===== src/rtl/trafficlight_timed_controller.sv =====
// Highway/farm-road light controller with per-phase dwell timer, min highway green and all-red gaps.
// Define TRAFFICLIGHT_TIMEOUT_EN to enable the ROAD_MAX_GREEN timeout and its `timeout` pulse.
module trafficlight_timed_controller #(
   parameter int CNT_W          = 8,
   parameter int HWY_MIN_GREEN  = 8,
   parameter int YELLOW_CYC     = 3,
   parameter int ALLRED_CYC     = 2,
   parameter int ROAD_MAX_GREEN = 10
) (
   input  logic       clock,
   input  logic       clear,
   input  logic       x,
   output logic [1:0] hwy,
   output logic [1:0] road,
   output logic [2:0] state,
   output logic       timeout
);

   localparam logic [2:0] S_HWY_GREEN   = 3'd0;
   localparam logic [2:0] S_HWY_YELLOW  = 3'd1;
   localparam logic [2:0] S_ALLRED_H2R  = 3'd2;
   localparam logic [2:0] S_ROAD_GREEN  = 3'd3;
   localparam logic [2:0] S_ROAD_YELLOW = 3'd4;
   localparam logic [2:0] S_ALLRED_R2H  = 3'd5;

   localparam logic [1:0] LAMP_RED    = 2'b00;
   localparam logic [1:0] LAMP_GREEN  = 2'b01;
   localparam logic [1:0] LAMP_YELLOW = 2'b10;

   // Exit thresholds are "last held timer value", i.e. dwell minus one.
   localparam logic [CNT_W-1:0] HMG_LAST = CNT_W'(HWY_MIN_GREEN - 1);
   localparam logic [CNT_W-1:0] YEL_LAST = CNT_W'(YELLOW_CYC - 1);
   localparam logic [CNT_W-1:0] AR_LAST  = CNT_W'(ALLRED_CYC - 1);
`ifdef TRAFFICLIGHT_TIMEOUT_EN
   localparam logic [CNT_W-1:0] RMG_LAST = CNT_W'(ROAD_MAX_GREEN - 1);
`endif

   logic [2:0]       state_q, state_d;
   logic [CNT_W-1:0] timer_q, timer_d;
   logic             timeout_d;

   always_comb begin
      state_d   = state_q;
      timeout_d = 1'b0;
      case (state_q)
         S_HWY_GREEN:   if (x && (timer_q >= HMG_LAST)) state_d = S_HWY_YELLOW;
         S_HWY_YELLOW:  if (timer_q == YEL_LAST)        state_d = S_ALLRED_H2R;
         S_ALLRED_H2R:  if (timer_q == AR_LAST)         state_d = S_ROAD_GREEN;
         S_ROAD_GREEN: begin
            // A car leaving wins over a coincident max-timer expiry.
            if (!x) begin
               state_d = S_ROAD_YELLOW;
            end
`ifdef TRAFFICLIGHT_TIMEOUT_EN
            else if (timer_q == RMG_LAST) begin
               state_d   = S_ROAD_YELLOW;
               timeout_d = 1'b1;
            end
`endif
         end
         S_ROAD_YELLOW: if (timer_q == YEL_LAST)        state_d = S_ALLRED_R2H;
         S_ALLRED_R2H:  if (timer_q == AR_LAST)         state_d = S_HWY_GREEN;
         default:       state_d = S_HWY_GREEN;
      endcase
   end

   always_comb begin
      if (state_d != state_q) begin
         timer_d = '0;
      end else if (timer_q == {CNT_W{1'b1}}) begin
         timer_d = timer_q;
      end else begin
         timer_d = timer_q + 1'b1;
      end
   end

   always_ff @(posedge clock) begin
      if (clear) begin
         state_q <= S_HWY_GREEN;
         timer_q <= '0;
      end else begin
         state_q <= state_d;
         timer_q <= timer_d;
      end
   end

`ifdef TRAFFICLIGHT_TIMEOUT_EN
   logic timeout_q;

   always_ff @(posedge clock) begin
      if (clear) begin
         timeout_q <= 1'b0;
      end else begin
         timeout_q <= timeout_d;
      end
   end

   assign timeout = timeout_q;
`else
   logic unused_timeout_d;
   assign unused_timeout_d = timeout_d;
   assign timeout          = 1'b0;
`endif

   always_comb begin
      hwy  = LAMP_RED;
      road = LAMP_RED;
      case (state_q)
         S_HWY_GREEN:   hwy  = LAMP_GREEN;
         S_HWY_YELLOW:  hwy  = LAMP_YELLOW;
         S_ROAD_GREEN:  road = LAMP_GREEN;
         S_ROAD_YELLOW: road = LAMP_YELLOW;
         default: begin
            hwy  = LAMP_RED;
            road = LAMP_RED;
         end
      endcase
   end

   assign state = state_q;

endmodule


===== config.mk =====
export PLATFORM = asap7
export DESIGN_NAME = trafficlight_timed_controller
export DESIGN_NICKNAME = d
export VERILOG_FILES = /design/src/rtl/trafficlight_timed_controller.sv
export SDC_FILE = /design/constraint.sdc
export NUM_CORES = 1
export LEC_CHECK = 0
export ABC_AREA = 1
export BUFFER_PORTS_ARGS = -buffer_cell BUFx2_ASAP7_75t_R
export CAP_MARGIN = 25
export CORE_ASPECT_RATIO = 1.2
export CORE_UTILIZATION = 40
export CORNER = BC
export DETAILED_ROUTE_END_ITERATION = 12
export GPL_TIMING_DRIVEN = 1
export PLACE_DENSITY_LB_ADDON = 0.05
export SLEW_MARGIN = 5
export SYNTH_ARGS = -nofsm -noshare
export SYNTH_HDL_FRONTEND = slang
export SYNTH_SLANG_ARGS = --single-unit

===== constraint.sdc =====
# times in ps, capacitances in fF
create_clock -name clock -period 250 [get_ports clock]
set_input_delay 37.5 -clock clock [delete_from_list [all_inputs] [get_ports clock]]
set_output_delay 37.5 -clock clock [all_outputs]
set_load 1 [all_outputs]

* Word level (Yosys, flattened, before mapping)
Index checks and enable logic that the tools add are counted.
** Storage, ports and cells
- Logic and storage cells :: 25
- Input bits :: 3
- Output and inout bits :: 8
- Register bits :: 11
** Cells by class
- Order comparisons :: 1
- Multiplexer cells :: 9
- $add $sub $neg :: 1
- Equal/unequal tests :: 9
- Reductions and logical operators :: 3
** Operators by type and width (number)
- $mux 3 :: 6
- $pmux 3 s6 :: 1
- $add 8x1->8 const B :: 1
- $eq 8x1->1 const B :: 1
- $eq 8x2->1 const B :: 1
- $eq 8x8->1 const B :: 1
- $ge 8x3->1 const B :: 1
- $pmux 2 s2 :: 2
- $eq 3x2->1 const B :: 2
- $eq 3x3->1 const B :: 2
- $eq 3x1->1 const B :: 1
- $logic_not 3->1 :: 1
- $ne 3x3->1 :: 1
- $reduce_or 2->1 :: 1
- $logic_and 1x1->1 :: 1

* Depth between registers and ports, before layout
Gate-level depths: netlist (run 1).
- Depth after elaboration :: 6
- Gate-level depth with buffers :: 10
- Mapped depth without buffers :: 8

* Least setup slack after synthesis (run 1)
OpenSTA, ideal clock, no wires.
- Path type :: register to register
- Start point :: register timer_q[0]
- End point :: register timer_q[0]
- Period minus slack after synthesis :: 184.4 ps
- Library setup time :: 14.7 ps
- Buffers on the path :: 1
- Data arrival time :: 169.7 ps
- Data required time :: 235.3 ps
- Path slack :: 65.6 ps
- Stages on the path, launching flop included :: 10
- Path through :: DFFHQNx1 > INVx1 > NOR2x1 > NAND2x1 > OAI21x1 > NAND2x2 > AND2x4 > AOI21x1 > BUFx12f > NOR3x2
** Between the ends
- Longest elaborated chain between the ends :: 6
- Elaborated cells on any way between the ends :: 14
- Those cells by class :: add/sub: 1; order compare: 1; eq/ne: 4; mux: 6; reduce/logical: 2
** RTL lines
- start, declared :: line 39 : logic [CNT_W-1:0] timer_q, timer_d;
- start signal, assigned :: line 83 : timer_q <= timer_d;
- $ge 8x3->1 :: line 46 : S_HWY_GREEN: if (x && (timer_q >= HMG_LAST)) state_d = S_HWY_YELLOW;
- $logic_and 1x1->1 :: line 46
- $mux 3 :: line 46
- $pmux 3 s6 :: line 45 : case (state_q)
- $ne 3x3->1 :: line 68 : if (state_d != state_q) begin
- $reduce_or 2->1 (no source line)
Parallel ways exist; a longest one is shown, timed or not.
A chain may end at the register's enable or synchronous reset.

* Worst setup path in the final report (run 1)
- Start point :: register state_q[0], in the netlist state[0]
- End point :: register timer_q[2]
** Between the ends
- Longest elaborated chain between the ends :: 4
- Elaborated cells on any way between the ends :: 15
- Those cells by class :: eq/ne: 6; mux: 7; reduce/logical: 2
** RTL lines
- start, declared :: line 38 : logic [2:0] state_q, state_d;
- start signal, assigned :: line 82 : state_q <= state_d;
- $eq 3x3->1 (tied with other cells) :: line 45
- $pmux 3 s6 :: line 45
- $ne 3x3->1 (*) :: line 68
- $reduce_or 2->1 (no source line) (*)
Every way passes the cells marked *; elsewhere a longest branch is shown, timed or not.

==> results of run 1 <==
## layer usage
| metal | GRT usage, % | vias to the layer above |
|---|---|---|
| M3 | 9.404 | 29 |
| M5 | 1.498 | 0 |
| M7 | 0 | - |
| M6 | 0 | 0 |
| M2 | 8.623 | 444 |
| M4 | 1.670 | 6 |
| M1 | - | 350 |
## worst max-delay path by stage
stage	cells past startpoint	from	to	slack [ps]
global placement	8	state[0]	timer_q[7]	35
floorplan	9	timer_q[0]	timer_q[0]	66
detailed placement	8	state[0]	timer_q[6]	34
global route	8	state[0]	timer_q[3]	27
finish	8	state[0]	timer_q[2]	34
CTS	8	state[0]	timer_q[3]	33
## layout make-up
class / instances / area share [%]
Timing Repair Buffer: 12 / 5.852
Tie cell: 1 / 0.2620
Multi-Input combinational cell: 74 / 58.60
Sequential cell: 11 / 19.21
Clock buffer: 4 / 2.707
Inverter: 15 / 4.978
Tap cell: 48 / 8.384
## flip-flops by register name, indices dropped and copies added, names as in the netlist
signal and cells:
timer_q 8, state 3
## power by group
group | switching, W | total, W | internal, W
Clock | 0.0000252 | 0.0000682 | 0.0000430
Combinational | 0.000155 | 0.000244 | 0.0000886
Sequential | 0.0000202 | 0.000103 | 0.0000827
Total | 0.000201 | 0.000415 | 0.000214
## cells by family after synthesis
group           share of synthesized area (%)
compound gates                          15.79
xor+xnor                                3.198
buf+inv                                 13.37
flops                                   21.32
other cells                            0.2907
simple gates                            46.03
## synth_stat cells, types with 2 or more instances
master | n | area share (%)
AND2x2 | 3 | 1.7
AO21x1 | 3 | 1.7
AOI21x1 | 6 | 4.7
BUFx12f | 2 | 3.5
BUFx6f | 4 | 3.9
DFFHQNx1 | 11 | 21
INVx1 | 12 | 3.5
NAND2x1 | 14 | 8.1
NAND2x2 | 4 | 3.9
NAND3x1 | 8 | 8.5
NOR2x1 | 7 | 4.1
NOR2x2 | 2 | 1.9
NOR3x2 | 8 | 16
OA21x2 | 7 | 4.7
OAI21x1 | 6 | 4.7
XOR2x2 | 2 | 2.1
## stage by stage
stage                     instance area [µm²]  hold WS, ps  utilization [%]  cells
after CTS                               16.69        16.15            46.32    165
after global routing                    16.69        15.69            46.32    165
final                                   16.69        16.13            46.32    165
after detailed placement                16.24        50.88            45.06    161
after global placement                  16.24        51.29            45.06    161
after floorplan                         15.05        32.23                -    108
==> results.md, run 1 <==
* CP top delay family: simple AND/OR/NAND/NOR gates
* DR DRC count at 0
* Most used flip-flop cell after synthesis: DFFHQNx1
* First-pass GRT wire length at about 360 µm
* Footprint of the multi-input gates at just under 10 µm²
* Max-slew violations at 0
* Yosys warns at 1
* Seq/Total Area, Yosys at between 20% and 30%
* Layout Nets at 121
* Netlist cell types at 25
* Vias in the first global route at 774
* Register area at 3.208 µm²
* Critical R2R Capture: timer_q[2]
* Initial Util at a little over two fifths
* Via count at 829
* Ys async rst share at 0%
* Leakage power at 10.09 nW
* Status: finished clean
* Max cap viols at 0
* Mapped Cells at between 100 and 150
* Cts repair resizes at 0
* Critical Path Slowest Stage Cell: DFFHQNx1
* Hold path startpoint: clear
* Root buf cell: BUFx2
* R2R setup slack at 34 ps
* RSZ-0062 raised after global routing: no
* CP required at between 200 and 300 ps
* M4 WL at about 15 µm
* Antenna Nets Post-Route at 0
* Peak supply drop at 11.52 mV
* Share of cells above drive strength 1 at 41.03%
* Setup bufs post-CTS at 0
* Final setup TNS at 0 ps
* Clock slew at reported path FFs at about 17 ps
* Most common cell after layout, fill and taps aside: NAND2x1
* Crit path top cell by count: NAND2x2
* Pin count of the biggest net entering global routing at 9
* Area Overhead vs Synth at 10.95%
* Fill cells at ~190
* Mapped Area at about 15 µm²
* Synthesized Nets at 111
* Vias/cell at roughly 5
* Setup crit end kind: register
* Initial DRC count at 0
* Hold endpoint: state[2]
* Crit Path Max Fanout at 8
* Core area at 36.04 µm²
* Final hold violation count at 0
* Top Metal Used: M5
* Die area at around 66 µm²
* Final worst slack at between 30 and 40 ps
* Tcrit/Tclk final at 86.32%
* Final Skew at between 1.5 and 2 ps
* PortBufs at 9
* Clock sinks at 11
* Worst slew pin tran at slightly above 70 ps
* Crit path buf inv count at 1
* WS Path Type: reg -> reg
* HP Class: in -> reg
* DP HPWL at ~190 µm
* CTS max path bufs at 2
* #FFs+latches synth at 11
* Pre-CTS setup slack at between 30 and 40 ps
* RR Startpoint: state[0]
* Final wirelength at around 220 µm
* Drt pass-1 iters at 1
* Pwr Total at a little over 0.0004 W
* Ports at 11
* FMAX at approximately 4600 MHz
* Clock Latency Late Sink at between 30 and 40 ps
* Routability cong. at a little under 0.5
* Overflow after GRT at 0
* Startpoint Class: register
* Mean Syn Cell Area at roughly 0.14 µm²
* Worst-path cell chain: NOR2x2 -> NAND2x2 -> OAI21x1 -> NAND2x2 -> AND2x4 -> AOI21x1 -> BUFx3 -> NOR3x2
* Final Critical Period at 215.8 ps
* Total track usage at roughly 4.4%
* WL M2 at about 80 µm
* CTS hold repair buffers at 0
* Die X at 7.598 µm
* Cell Pwr Density at around 25000 nW/µm²
* Worst Reg-to-Reg Cells at 8
* Num CTS Buffers at 3
* Endpoints failing setup at 0
* Hold depth at 2
* Avg WL per Cell at ~1.3 µm
* CP peak stage delay at 68 ps
* Most frequent cells in the layout: 14 x NAND2x1, 12 x INVx1, 12 x BUFx2
* CTS tree: built
* # H-tree levels at 1
* M3 wire len at between 100 and 150 µm
* Antenna cells at 0
* Critical path arrival at 237 ps
* Relative slew margins at 77.45%
* Row cnt at 24
* Die Y at between 8 and 9 µm
Power figures use the tool's default switching activity.
==> inputs of run 2 (changes only) <==
==> constraint.sdc (replaced) <==
# times in ps, capacitances in fF
create_clock -name clock -period 230 [get_ports clock]
set_input_delay 34.5 -clock clock [delete_from_list [all_inputs] [get_ports clock]]
set_output_delay 34.5 -clock clock [all_outputs]
set_load 1 [all_outputs]
==> run 2 against run 1 <==
Compared with the run above: non-clock buffer count up 1; die area stayed put; count of clock-buffer cells in the layout stayed put; critical path depth rose by 1; fmax grew 5.1%; register-to-register slack got worse by 9.6 ps; critical endpoint unchanged; highest routed layer unchanged.
==> results.md, run 2 (synthesis gave the netlist of run 1 again) <==
* Critical path arrival at 226 ps
* Critical Path Slowest Stage Cell: DFFHQNx1
* Final wirelength at approximately 220 µm
* Final setup TNS at 0 ps
* Startpoint Class: register
* HP Class: in -> reg
* Setup bufs post-CTS at 0
* Share of cells above drive strength 1 at around two fifths
* Crit path buf inv count at 2
* CP top delay family: simple AND/OR/NAND/NOR gates
* Final Critical Period at 205.4 ps
* CP peak stage delay at between 60 and 70 ps
* Most frequent cells in the layout: 14 x NAND2x1, 13 x BUFx2, 12 x INVx1
* Antenna Nets Post-Route at 0
* Peak supply drop at between 10 and 15 mV
* Via count at about 800
* Worst Reg-to-Reg Cells at 9
* Die X at around 7.6 µm
* Setup crit end kind: register
* Pre-CTS setup slack at between 20 and 25 ps
* Die Y at just under 9 µm
* Most common cell after layout, fill and taps aside: NAND2x1
* Area Overhead vs Synth at 10.85%
* Final hold slack at roughly 15 ps
* CP required at approximately 250 ps
* CTS max path bufs at 2
* Fill cells at just under 200
* First-pass GRT wire length at roughly 370 µm
* M3 wire len at around 130 µm
* R2R setup slack at 25 ps
* Avg WL per Cell at roughly 1.3 µm
* Pin count of the biggest net entering global routing at 9
* Placed cell count at between 150 and 200
* Final worst slack at 24.59 ps
* Routability cong. at 0.4805
* Max-slew violations at 0
* Layout Nets at about 120
* WL M2 at 77 µm
* Die area at between 60 and 70 µm²
* Clock Latency Late Sink at slightly below 30 ps
* Crit Path Max Fanout at 8
* Initial Util at between 40% and 50%
* Final Skew at 1.820 ps
* Drt pass-1 iters at 2
* Max reg flops at 8
* DR DRC count at 0
* WS Path Type: reg -> reg
* Hold depth at 2
* DP HPWL at ~200 µm
* Endpoints failing setup at 0
* Register area at approximately 3.2 µm²
* FMAX at ~4900 MHz
* M4 WL at around 12 µm
* Overflow after GRT at 0
* Root buf cell: BUFx2
* CP Depth at 9
* # H-tree levels at 1
* Crit path top cell by count: NAND2x2
* Footprint of the multi-input gates at around 10 µm²
* Final Cell Area at about 17 µm²
* Final hold violation count at 0
* Finished Layout Cells at 166
* Relative slew margins at between 70% and 80%
* Cell Pwr Density at roughly 26000 nW/µm²
* Clock sinks at 11
* PortBufs at 9
* CTS tree: built
* Row cnt at 24
* Leakage power at around 10 nW
* CTS hold repair buffers at 0
* Vias/cell at 4.801
* Num CTS Buffers at 3
* Initial DRC count at 4
* Ports at 11
* Clock slew at reported path FFs at roughly 16 ps
* Cts repair resizes at 0
* Worst slew pin tran at just under 70 ps
* Vias in the first global route at between 800 and 900
* Cell Area, Placed at between 15 and 20 µm²
* Worst-path cell chain: INVx8 -> NOR2x2 -> NAND2x2 -> OAI21x1 -> NAND2x2 -> AND2x4 -> AOI21x1 -> BUFx6f -> NOR3x2
* Largest register by flop count: timer_q
* Status: finished clean
* Max cap viols at 0
* Total track usage at roughly 4.5%
* Antenna cells at 0
* RSZ-0062 raised after global routing: no
* Core area at 36.04 µm²
* Tcrit/Tclk final at between 80% and 90%
-- run 2: changes by cell type in the layout (fill, tap and decap cells not counted) --
cell	delta
BUFx12	-1
BUFx6f	+1
BUFx2	+1
-- run 2: layer usage --
metal	track usage (%)	vias to the layer above	share of wire, %
M7	0	-	0
M6	0	0	0
M5	1.873	0	2.3
M4	1.237	6	5.4
M3	10.29	22	57
M2	8.385	418	35
M1	-	351	-
-- run 2: final timing paths --
kind | from | end
worst min-delay path | clear | state[1]
worst max register to register | state[1] | timer_q[2]
worst max-delay path | state[1] | timer_q[2]
worst min register to register | timer_q[6] | timer_q[6]
-- run 2: final cells by class --
| type | instances | area share (%) |
|---|---|---|
| clock buffer | 4 | 1.748 |
| tie | 1 | 0.2622 |
| timing repair buffer | 13 | 6.731 |
| sequential | 11 | 19.23 |
| tap | 48 | 8.392 |
| multi-input combinational | 74 | 58.65 |
| inverter | 15 | 4.983 |
-- run 2: per-stage QoR --
stage	total power, W	utilization, %
4_1_cts	0.0004443	46.28
3_5_place_dp	0.0003965	45.47
2_1_floorplan	0.0003894	-
6_report	0.0004395	46.28
3_3_place_gp	0.0003954	45.47
5_1_grt	0.0004545	46.28
-- run 2: report_power, final --
group | internal, W | total, W | leakage [nW] | switching [W]
combinational | 0.000107 | 0.000280 | 8.10 | 0.000174
sequential | 0.0000901 | 0.000111 | 1.81 | 0.0000210
clock | 0.0000231 | 0.0000482 | 0.174 | 0.0000251
total | 0.000220 | 0.000439 | 10.1 | 0.000220
==> inputs of run 3 (changes only) <==
--- a/config.mk
+++ b/config.mk
@@ -13,6 +13,7 @@
 export CORNER = BC
 export DETAILED_ROUTE_END_ITERATION = 12
 export GPL_TIMING_DRIVEN = 1
+export HOLD_SLACK_MARGIN = 15.0
 export PLACE_DENSITY_LB_ADDON = 0.05
 export SLEW_MARGIN = 5
 export SYNTH_ARGS = -nofsm -noshare
==> run 3 against run 2 <==
Compared with the run above: fmax hardly changed; combinational power hardly changed; clock skew hardly changed; routed wire length is 0.45% higher; final cell count is 0.60% higher; highest routed layer unchanged; clock power hardly changed; largest power group unchanged; sequential power hardly changed; first-iteration DRC count is 25% lower; sequential share of layout area is 0.084 points lower; critical path depth stayed put; via count is 1.5% higher.
==> results.md, run 3 (synthesis gave the netlist of run 1 again) <==
* Via count at 809
* Clock slew at reported path FFs at roughly 16 ps
* Final wirelength at 222 µm
* Share of cells above drive strength 1 at 42.02%
* Die area at 66.24 µm²
* Max cap viols at 0
* Total track usage at under 10%
* DP HPWL at around 200 µm
* Switching power total at 0.0002199 W
* Antenna cells at 0
* Vias/cell at approximately 4.8
* Fill cells at 194
* Row cnt at 24
* RSZ-0062 raised after global routing: no
* Vias in the first global route at approximately 830
* Core area at about 36 µm²
* Largest register by flop count: timer_q
* Clock Latency Late Sink at 30 ps
* Overflow after GRT at 0
* Routability cong. at between 0.4 and 0.5
* Antenna Nets Post-Route at 0
* Drt pass-1 iters at 2
* Crit Path Max Fanout at 8
* Root buf cell: BUFx2
* Final worst slack at roughly 25 ps
* Final hold slack at 25.58 ps
* Combinational power share at between 60% and 70%
* Area Overhead vs Synth at 11.33%
* Final hold violation count at 0
* Max-slew violations at 0
* Setup crit end kind: register
* PortBufs at 9
* Peak supply drop at roughly 14 mV
* Startpoint Class: register
* Worst slew pin tran at ~70 ps
* Cell Pwr Density at 26260 nW/µm²
* Endpoints failing setup at 0
* CTS max path bufs at 2
* Most frequent cells in the layout: 14 x NAND2x1, 14 x BUFx2, 12 x INVx1
* HP Class: in -> reg
* Initial DRC count at 3
* Pre-CTS setup slack at between 20 and 25 ps
* Internal at ~0.00022 W
* Reg power frac at about a quarter
* Final setup TNS at 0 ps
* Finished Layout Cells at about 170
* M2 usage at under 10%
* Sw Share at roughly half
* Ports at 11
* GRT M3 Usage at roughly a tenth
* Max reg flops at 8
* GR peak layer: M3
* Relative slew margins at between 70% and 80%
* Die Y at 8.718 µm
* # H-tree levels at 1
* Placed cell count at 162
* Final Skew at between 1.5 and 2 ps
* Clock sinks at 11
* Avg WL per Cell at 1.329 µm
* Num CTS Buffers at 3
* CTS tree: built
* FMAX at approximately 4900 MHz
* Leakage power at a little over 10 nW
* Pin count of the biggest net entering global routing at 9
* Clk pwr share at approximately 11%
* WS Path Type: reg -> reg
* Die X at roughly 7.6 µm
* First-pass GRT wire length at ~370 µm
* Initial Util at about two fifths
* Tcrit/Tclk final at between 80% and 90%
* DR DRC count at 0
* Cts repair resizes at 0
* Layout Nets at 123
* Final Critical Period at between 200 and 250 ps
* M4 GRT Util at between 1 and 1.5%
* Status: finished clean
* CP required at between 200 and 300 ps
* Critical path arrival at roughly 230 ps
-- run 3: changes by cell type in the layout (fill, tap and decap cells not counted), sizes merged --
cell / change
BUF: +1
-- run 3: path summary, 6_finish.rpt --
check / to / slack [ps] / startpoint / depth (start not counted)
hold / removal: state[2] / 26 / x / 3
setup / recovery: timer_q[2] / 25 / state[1] / 9
hold reg to reg: timer_q[6] / 60 / timer_q[6] / 3
setup reg to reg: timer_q[2] / 25 / state[1] / 9
-- run 3: worst max-delay path, stage by stage (launching register included) --
cell and delay, ps:
DFFHQNx1 62, INVx8 14, NOR2x2 12, NAND2x2 16, OAI21x1 15, NAND2x2 14
AND2x4 16, AOI21x1 8, BUFx6f 24, NOR3x2 11
-- run 3: layout make-up --
| class | count | area [µm²] | area share [%] |
|---|---|---|---|
| inverters | 15 | 0.8311 | 4.961 |
| repair buffers | 14 | 1.196 | 7.137 |
| well taps | 48 | 1.400 | 8.355 |
| clock buffers | 4 | 0.2916 | 1.741 |
| multi-input cells | 74 | 9.783 | 58.40 |
| flip-flops and latches | 11 | 3.208 | 19.15 |
| tie cells | 1 | 0.04374 | 0.2611 |
-- run 3: metrics by stage --
stage	utilization [%]	cell area [µm²]	total power, W
finish	46.48	16.75	0.0004399
global route	46.48	16.75	0.0004549
CTS	46.48	16.75	0.0004446
detailed placement	45.47	16.39	0.0003965
global placement	45.47	16.39	0.0003954
floorplan	-	15.05	0.0003894
-- run 3: repair_timing --
action,in CTS,in global routing
endpoints found under the hold margin,2,0
setup buffers,0,0
hold buffers,1,0
-- run 3: layer usage --
layer | share of wire, % | wire [µm]
M7 | 0 | 0
M6 | 0 | 0
M5 | 2.3 | 5
M4 | 5.9 | 13
M3 | 57 | 126
M2 | 35 | 77
-- run 3: power by group through the flow --
stage | Clock [W] | Combinational (W) | Sequential, W
2_1_floorplan | 0 | 0.000287 | 0.000102
3_3_place_gp | 0 | 0.000282 | 0.000114
3_5_place_dp | 0 | 0.000282 | 0.000114
4_1_cts | 0.0000499 | 0.000283 | 0.000111
5_1_grt | 0.0000518 | 0.000291 | 0.000112
6_report | 0.0000483 | 0.000281 | 0.000111
